$ cat src/rtl/mips_multicycle_core.sv
// Multicycle MIPS core: one shared req/ack memory port for fetch and data,
// FSM-sequenced datapath with a 32x32 register file.
module mips_multicycle_core #(
  parameter int                    ADDR_WIDTH = 32,
  parameter logic [ADDR_WIDTH-1:0] RESET_PC   = '0,
  parameter logic [31:0]           SP_INIT    = '0
) (
  input  logic                  clk,
  input  logic                  reset,
  output logic                  mem_req,
  output logic                  mem_we,
  output logic [ADDR_WIDTH-1:0] mem_addr,
  output logic [31:0]           mem_wdata,
  input  logic                  mem_ack,
  input  logic [31:0]           mem_rdata,
  output logic                  retire,
  output logic                  halt,
  output logic [ADDR_WIDTH-1:0] dbg_pc,
  output logic [3:0]            dbg_state
);

  typedef enum logic [3:0] {
    FETCH, DECODE, MEMADR, MEMRD, MEMWB, MEMWR, EXEC,
    ALUWB, ADDIEX, ADDIWB, BRANCH, JUMP, HALT
  } state_t;

  state_t                state_reg, state_next;
  logic [ADDR_WIDTH-1:0] pc_reg, pc_next;
  logic [31:0]           ir_reg, ir_next, a_reg, a_next, b_reg, b_next;
  logic [31:0]           alu_out_reg, alu_out_next, mdr_reg, mdr_next;
  logic                  mem_req_reg, mem_req_next, mem_we_reg, mem_we_next;
  logic [ADDR_WIDTH-1:0] mem_addr_reg, mem_addr_next;
  logic [31:0]           mem_wdata_reg, mem_wdata_next;
  logic                  retire_reg, retire_next, halt_reg, halt_next;
  logic [31:0]           rf_reg [32];
  logic [31:0]           rf_wen;
  logic                  rf_we;
  logic [4:0]            rf_waddr;
  logic [31:0]           rf_wdata;

  logic        ack, funct_ok, unused_shamt;
  logic [5:0]  opcode, funct;
  logic [4:0]  rs, rt, rd;
  logic [31:0] imm_sext, pc32, alu_result;

  assign ack          = mem_ack & mem_req_reg;
  assign opcode       = ir_reg[31:26];
  assign rs           = ir_reg[25:21];
  assign rt           = ir_reg[20:16];
  assign rd           = ir_reg[15:11];
  assign funct        = ir_reg[5:0];
  assign unused_shamt = ^ir_reg[10:6];
  assign imm_sext     = {{16{ir_reg[15]}}, ir_reg[15:0]};
  assign pc32         = 32'(pc_reg);
  assign funct_ok     = funct inside {6'h20, 6'h22, 6'h24, 6'h25, 6'h2A};

  always_comb begin
    case (funct)
      6'h20:   alu_result = a_reg + b_reg;
      6'h22:   alu_result = a_reg - b_reg;
      6'h24:   alu_result = a_reg & b_reg;
      6'h25:   alu_result = a_reg | b_reg;
      6'h2A:   alu_result = {31'd0, $signed(a_reg) < $signed(b_reg)};
      default: alu_result = '0;
    endcase
  end

  always_ff @(posedge clk or negedge reset) begin
    if (!reset) state_reg <= FETCH;
    else        state_reg <= state_next;
  end

  always_comb begin
    state_next = state_reg;
    case (state_reg)
      FETCH:  if (ack) state_next = DECODE;
      DECODE: begin
        case (opcode)
          6'h00:        state_next = funct_ok ? EXEC : HALT;
          6'h23, 6'h2B: state_next = MEMADR;
          6'h04:        state_next = BRANCH;
          6'h08:        state_next = ADDIEX;
          6'h02:        state_next = JUMP;
          default:      state_next = HALT;
        endcase
      end
      MEMADR: state_next = (opcode == 6'h23) ? MEMRD : MEMWR;
      MEMRD:  if (ack) state_next = MEMWB;
      MEMWR:  if (ack) state_next = FETCH;
      EXEC:   state_next = ALUWB;
      ADDIEX: state_next = ADDIWB;
      MEMWB, ALUWB, ADDIWB, BRANCH, JUMP: state_next = FETCH;
      default: state_next = HALT;
    endcase
  end

  always_comb begin
    pc_next        = pc_reg;
    ir_next        = ir_reg;
    a_next         = a_reg;
    b_next         = b_reg;
    alu_out_next   = alu_out_reg;
    mdr_next       = mdr_reg;
    rf_we          = 1'b0;
    rf_waddr       = rt;
    rf_wdata       = alu_out_reg;
    mem_req_next   = mem_req_reg;
    mem_we_next    = mem_we_reg;
    mem_addr_next  = mem_addr_reg;
    mem_wdata_next = mem_wdata_reg;
    case (state_reg)
      FETCH: if (ack) begin
        ir_next = mem_rdata;
        pc_next = pc_reg + ADDR_WIDTH'(4);
      end
      DECODE: begin
        a_next       = rf_reg[rs];
        b_next       = rf_reg[rt];
        alu_out_next = pc32 + {imm_sext[29:0], 2'b00};
      end
      MEMADR, ADDIEX: alu_out_next = a_reg + imm_sext;
      MEMRD:  if (ack) mdr_next = mem_rdata;
      MEMWB:  begin rf_we = 1'b1; rf_wdata = mdr_reg; end
      EXEC:   alu_out_next = alu_result;
      ALUWB:  begin rf_we = 1'b1; rf_waddr = rd; end
      ADDIWB: rf_we = 1'b1;
      BRANCH: if (a_reg == b_reg) pc_next = ADDR_WIDTH'(alu_out_reg);
      JUMP:   pc_next = ADDR_WIDTH'({pc32[31:28], ir_reg[25:0], 2'b00});
      default: ;
    endcase
    // A new request is launched only once the current one (if any) is acked,
    // so the port holds steady across wait states.
    if (!mem_req_reg || ack) begin
      mem_req_next   = state_next inside {FETCH, MEMRD, MEMWR};
      mem_we_next    = (state_next == MEMWR);
      mem_addr_next  = (state_next == FETCH) ? pc_next : ADDR_WIDTH'(alu_out_next);
      mem_wdata_next = b_next;
    end
    retire_next = (state_reg inside {MEMWB, ALUWB, ADDIWB, BRANCH, JUMP}) ||
                  (state_reg == MEMWR && ack);
    halt_next   = (state_next == HALT);
  end

  always_ff @(posedge clk or negedge reset) begin
    if (!reset) begin
      pc_reg        <= RESET_PC;
      ir_reg        <= '0;
      a_reg         <= '0;
      b_reg         <= '0;
      alu_out_reg   <= '0;
      mdr_reg       <= '0;
      mem_req_reg   <= 1'b0;
      mem_we_reg    <= 1'b0;
      mem_addr_reg  <= '0;
      mem_wdata_reg <= '0;
      retire_reg    <= 1'b0;
      halt_reg      <= 1'b0;
    end else begin
      pc_reg        <= pc_next;
      ir_reg        <= ir_next;
      a_reg         <= a_next;
      b_reg         <= b_next;
      alu_out_reg   <= alu_out_next;
      mdr_reg       <= mdr_next;
      mem_req_reg   <= mem_req_next;
      mem_we_reg    <= mem_we_next;
      mem_addr_reg  <= mem_addr_next;
      mem_wdata_reg <= mem_wdata_next;
      retire_reg    <= retire_next;
      halt_reg      <= halt_next;
    end
  end

  // $0 never gets a write enable, so it stays at its reset value of zero.
  genvar gi;
  generate
    for (gi = 0; gi < 32; gi++) begin : g_rf_wen
      assign rf_wen[gi] = rf_we && (rf_waddr == 5'(gi)) && (gi != 0);
    end
  endgenerate

  always_ff @(posedge clk or negedge reset) begin
    if (!reset) begin
      for (int i = 0; i < 32; i++) rf_reg[i] <= (i == 29) ? SP_INIT : 32'd0;
    end else begin
      for (int i = 0; i < 32; i++) if (rf_wen[i]) rf_reg[i] <= rf_wdata;
    end
  end

  assign mem_req   = mem_req_reg;
  assign mem_we    = mem_we_reg;
  assign mem_addr  = mem_addr_reg;
  assign mem_wdata = mem_wdata_reg;
  assign retire    = retire_reg;
  assign halt      = halt_reg;
  assign dbg_pc    = pc_reg;
  assign dbg_state = state_reg;

endmodule

$ cat config.mk
export PLATFORM = ihp-sg13g2
export DESIGN_NAME = mips_multicycle_core
export DESIGN_NICKNAME = d
export VERILOG_FILES = /design/src/rtl/mips_multicycle_core.sv
export SDC_FILE = /design/constraint.sdc
export NUM_CORES = 2
export LEC_CHECK = 0
export BUFFER_PORTS_ARGS = -buffer_cell sg13g2_buf_2
export CAP_MARGIN = 20
export CORE_ASPECT_RATIO = 1.5
export CORE_UTILIZATION = 35
export CTS_BUF_LIST = sg13g2_buf_4 sg13g2_buf_8 sg13g2_buf_16
export CTS_CLUSTER_DIAMETER = 50
export DETAILED_ROUTE_END_ITERATION = 10
export GPL_TIMING_DRIVEN = 0
export PLACE_DENSITY = 0.48
export SYNTH_ARGS = -nofsm -noshare
export SYNTH_HDL_FRONTEND = slang
export SYNTH_SLANG_ARGS = --single-unit
$ cat constraint.sdc
create_clock -name clk -period 2.5 [get_ports clk]
set_input_delay 0.125 -clock clk [delete_from_list [all_inputs] [get_ports clk]]
set_output_delay 0.125 -clock clk [all_outputs]
set_load 0.02 [all_outputs]
# --- Word level (Yosys, flattened, before mapping) ---
# Cells that the tools add are included.
word_totals:
  register_bits: 1256
  elab_cells: 183
classes:
  n_mux: 23
  eq_ne: 56
  n_lt_le_gt_ge: 3
  n_reduce_logical: 47
  addsub: 5
  n_bitwise: 5
op_table:
  columns: ["op", "count"]
  rows:
  - ["32-bit binary-select mux with 5-bit select", 2]
  - ["32-bit 2-to-1 mux", 9]
  - ["32-bit case mux with 3 select lines", 2]
  - ["32-bit case mux with 5 select lines", 1]
  - ["32-bit adder", 3]
  - ["5-bit equality test, second input constant", 16]
  - ["6-bit equality test, second input constant", 7]
  - ["5-bit by 4-bit equality test with 1-bit output, second input constant", 8]
  - ["32-bit by 3-bit adder with 32-bit output, second input constant", 1]
  - ["32-bit AND", 1]
  - ["32-bit equality test", 1]
  - ["1-bit logical AND", 32]
  - ["32-bit < comparator", 1]
  - ["32-bit bitwise OR", 1]
  - ["4-bit case mux with 8 select lines", 1]
  - ["32-bit subtractor", 1]
  - ["4-bit by 3-bit equality test with 1-bit output, second input constant", 5]
  - ["4-bit equality test, second input constant", 5]
  - ["5-bit by 3-bit equality test with 1-bit output, second input constant", 4]
  - ["4-bit case mux with 5 select lines", 1]
  - ["4-bit 2-to-1 mux", 4]
  - ["4-bit by 2-bit equality test with 1-bit output, second input constant", 3]
  - ["6-bit greater-or-equal comparator, second input constant", 2]
  - ["5-bit NOT with 6-bit output", 2]
  - ["other kinds (20)", 26]

# --- Logic depth before layout (Yosys ltp) ---
depth:
  depth_word: 7
  ltp_mapped: 18
  mapped_depth_nobuf: 12

# --- Least setup slack after synthesis ---
# No wires, ideal clock.
synth_timing:
  path_type: "register -> register"
  start: "register b_reg[3]"
  end: "register mem_addr_reg[21], in the netlist mem_addr[21]"
  path_buffers: 6
  path_slack_ns: 0.402
  synth_period_minus_slack_ns: 2.098
  required_time_ns: 2.362
  path_stages_with_launch: 19
  setup_ns: 0.138
  arrival_ns: 1.960
  path_cell_list: "dfrbpq_1 -> buf_16 -> a21o_1 -> a21oi_1 -> and4_1 -> buf_2 -> a221oi_1 -> buf_2 -> or3_1 -> buf_8 -> a21oi_2 -> o21ai_1 -> buf_2 -> and2_1 -> buf_2 -> a221oi_1 -> a22oi_1 -> a21o_2 -> a221oi_1"
synth_between:
  elab_chain_cells: 4
synth_lines:
  columns: ["element", "line", "text"]
  rows:
  - ["start, declared", "29", "logic [31:0] ir_reg, ir_next, a_reg, a_next, b_reg, b_next;"]
  - ["start signal, assigned", "162", "b_reg <= b_next;"]
  - ["32-bit subtractor, or another cell as far along", "60", "6'h22: alu_result = a_reg - b_reg;"]
  - ["32-bit case mux with 5 select lines / 32-bit 2-to-1 mux (equally long branches)", "58, 127", null]
  - ["32-bit case mux with 3 select lines", "111", "case (state_reg)"]
  - ["32-bit 2-to-1 mux (*)", "136", "mem_addr_next = (state_next == FETCH) ? pc_next : ADDR_WIDTH'(alu_out_next);"]
  - ["end signal, assigned", "167", "mem_addr_reg <= mem_addr_next;"]
  - ["end, declared", "32", "logic [ADDR_WIDTH-1:0] mem_addr_reg, mem_addr_next;"]
# Mark *: on every way between the ends. The rest lies on a longest branch, timed or not.
# A chain may end at the register's enable or synchronous reset.

# --- Final worst setup path ---
layout_timing:
  start: "register a_reg[0]"
  end: "register mem_addr_reg[0], in the netlist mem_addr[0]"
layout_between:
  elab_chain_cells: 4
layout_lines:
  columns: ["element", "line", "text"]
  rows:
  - ["start, declared", "29", null]
  - ["start signal, assigned", "161", "a_reg <= a_next;"]
  - ["32-bit subtractor, or another cell as far along", "60", null]
  - ["32-bit case mux with 5 select lines / 32-bit 2-to-1 mux (equally long branches)", "58, 127", null]
  - ["32-bit case mux with 3 select lines", "111", null]
  - ["32-bit 2-to-1 mux (*)", "136", null]
# Marked as above.

==> out/qor.yml <==
status: "finished, violations left"
violations: "fanout limit, setup timing"
root_buffer: "buf_16"
fill_cells: 22530
rrSetupSlack_ns: -0.55
post-place-ws_ns: -3.00
yosys_warnings: 1
crit_chain: "buf_8 > buf_16 > buf_16 > nand3b_1 > nand2_2 > o21ai_1 > a221oi_1 > buf_2 > a21oi_2 > buf_8 > a21oi_2 > buf_8 > buf_16 > a221oi_1 > a221oi_1 > buf_4 > a21oi_2 > o21ai_1 > a21oi_2 > a221oi_1"
critPathMaxFanout: 4
fin_crit_sh_pct: 122
post_drt_via_cell_ratio: 8.55
worst_slack_ns: -0.553
synth_area_per_cell_um2: 17.6
p_clk_share_pct: 18.3
max_freq_mhz: 328
switching_share_pct: 38.0
worst_slew_pin_slew_ns: 0.727
nets: 9121
worstSetupStartpointType: "flop"
worstHoldPathType: "input pin to flop"
stdcell_area_um2: 162000
worstHoldStart: "mem_rdata[7]"
final_util_pct: 42.9
placeableCoreArea_um2: 378000
drive_gt1_share_pct: 18.6
setup_viol: 106
critical_path_class: "flop to flop"
crit_required_ns: 2.77
synth_ff_type: "dfrbpq_1"
p_comb_share_pct: 48.3
p_switching_w: 0.0454
die-area_um2: 424000
area_delta_synth_final_pct: 22.0
power.internal_w: 0.0740
critPathLaunch: "a_reg[0]"
grt_start_max_net_pins: 9
drc: 0
ant_nets: 0
synth-seq-cells: 1256
cts.sink_count: 1256
fp-row-count: 199
synthesis.nets: 7557
grt_pass1_vias: 68350
dp_hpwl_mm: 553
r2r_start: "a_reg[0]"
tritoncts: "built"
critical-path-slowest-cell: "o21ai_1"
drt_iter0_markers: 11721
cp_top_family: "compound AO/OA/AOI/OAI gates"
maxCapViolCount: 0
slew_headroom_pct: 71.0
vdd_ir_drop_max_mv: 21.1
synth-simple-area-share_pct: 14.1
fin_crit_ns: 3.05
vias: 78326
synth_compound_area_share_pct: 15.0
r2r_cells: 20
antenna_found_initial: 12
gp_congestion: 0.589
syn_inst: 7522
min_to: "ir_reg[7]"
insertion_delay_ns: 0.43
cts_inserted_buffers: 217
r2r-end: "mem_addr[0]"
synth_xor_area_share_pct: 1.67
die_w_um: 538
largest_register_ffs: 992
drt-total-wl_mm: 653
p_per_area_nw_per_um2: 738
p_leak_nw: 14600
seqPwrFrac_pct: 33.4
htree_levels: 5
slowest_delay_ns: 0.58
grt_pass1_wl_mm: 815
drv_fanout: 1
fp.dieH_um: 789
cts.reportedPaths.clkPinSlew_ns: 0.03
tap_cells: 0
wl_per_cell_um: 71.2
cp.buffers_inverters: 8
cts_buffer_depth: 4
rsz0062_at_grt: "true"
min_delay_path_depth: 4
grt.total_usage_pct: 19.1
ys_seq_area_share_pct: 46.4
dpl_cell_area_um2: 141000
gr-total-overflow: 0
first_pass_iters: 8
start_util_pct: 35.1
setup-tns-final_ns: -12.91
worstSetupEndpointType: "flop"
slew_viol_final: 0
syn_area_um2: 133000
skew_ns: 0.0198
arrival_ns: 3.32
port_buffers: 137
cp.depth: 20
hold_viol: 0
synth_mux_area_share_pct: 16.5
synth_comb_area_leader: "multiplexers"
synth.distinct_cells: 40
ios: 139
[stage by stage]
stage	hold slack, ns	total power [W]	cells
floorplan	0.221	0.0659	7522
global placement	0.273	0.0867	7659
detailed placement	0.276	0.0902	8570
CTS	0.0818	0.115	9091
global route	0.0908	0.122	9159
finish	0.262	0.119	9160
[how the worst max path moves through the flow]
| stage | to | slack, ns |
|---|---|---|
| 6_report | mem_addr[0] | -0.55 |
| 2_1_floorplan | mem_addr[21] | 0.40 |
| 3_3_place_gp | rf_reg[842] | -16.28 |
| 3_5_place_dp | a_reg[3] | -3.00 |
| 5_1_grt | mem_addr[0] | -0.65 |
| 4_1_cts | mem_addr[0] | -0.47 |
[layout make-up]
type | instances | area, um^2 | area share [%]
inverters | 98 | 591 | 0.365
plain buffers | 898 | 9400 | 5.81
flip-flops and latches | 1256 | 61600 | 38.0
multi-input cells | 5236 | 63400 | 39.2
clock inverters | 38 | 263 | 0.163
repair buffers | 1379 | 15300 | 9.48
clock buffers | 254 | 11300 | 6.96
diodes | 1 | 5.44 | 0.00336
[logic make-up after synthesis]
group                     after synthesis
AOI/OAI and AO/OA                    2051
xor gates and xnor gates              153
buffers and inverters                1030
DFF                                  1256
muxes                                 747
and+or+nand+nor                      2285
[routing by layer]
layer	wire length, um	vias to the layer above	GRT usage (%)
Metal5	2680	-	0.0152
Metal4	165000	542	13.3
Metal3	203000	7368	20.8
Metal2	282000	38990	45.6
Metal1	-	31426	-
[power groups by stage]
stage	sequential, W	clock [W]	combinational [W]
6_report	0.0399	0.0219	0.0576
3_3_place_gp	0.0413	0	0.0455
4_1_cts	0.0396	0.0216	0.0542
3_5_place_dp	0.0397	0	0.0505
2_1_floorplan	0.0389	0	0.0269
5_1_grt	0.0402	0.0224	0.0591
[tightest hold or removal path, cell delays in order]
cell	delay, ns
dlygate4sd3_1	0.36
buf_2	0.09
nand2_1	0.04
o21ai_1	0.04
[synthesized netlist by cell type, drive strengths merged, types with 104 or more instances]
| library cell | count | area [um^2] |
|---|---|---|
| o21ai | 1426 | 12900 |
| nor3 | 114 | 1080 |
| buf | 932 | 7920 |
| nand2 | 1292 | 9390 |
| a21oi | 324 | 3020 |
| nor2 | 216 | 1570 |
| a221oi | 179 | 2600 |
| mux4 | 415 | 15800 |
| dfrbpq | 1256 | 61500 |
| nand2b | 150 | 1370 |
| xnor2 | 104 | 1510 |
| nor2b | 132 | 1210 |
| mux2 | 332 | 6020 |
[placed cells by master (no fill, tap or decap), types with 62 or more instances in the layout]
| cell type | n |
|---|---|
| o21ai_1 | 1426 |
| nand2_1 | 1272 |
| dfrbpq_1 | 1239 |
| buf_1 | 1029 |
| buf_2 | 657 |
| mux4_1 | 415 |
| mux2_1 | 331 |
| buf_4 | 325 |
| buf_16 | 268 |
| a21oi_1 | 260 |
| buf_8 | 220 |
| nor2_1 | 194 |
| a221oi_1 | 179 |
| nand2b_1 | 144 |
| nor2b_1 | 125 |
| inv_1 | 106 |
| xnor2_1 | 104 |
| nand3_1 | 95 |
| a22oi_1 | 81 |
| nor3_1 | 71 |
| a21oi_2 | 64 |
| and2_1 | 62 |
[timing repair]
action,4_1_cts,5_1_grt
setup buffers,214,129
pin swaps,111,152
hold buffers,32,0
endpoints found under the setup margin,1213,1126
gates cloned,0,0
hold endpoints to repair,64,0
gates resized for setup,1094,560
(Power assumes the default switching activity.)
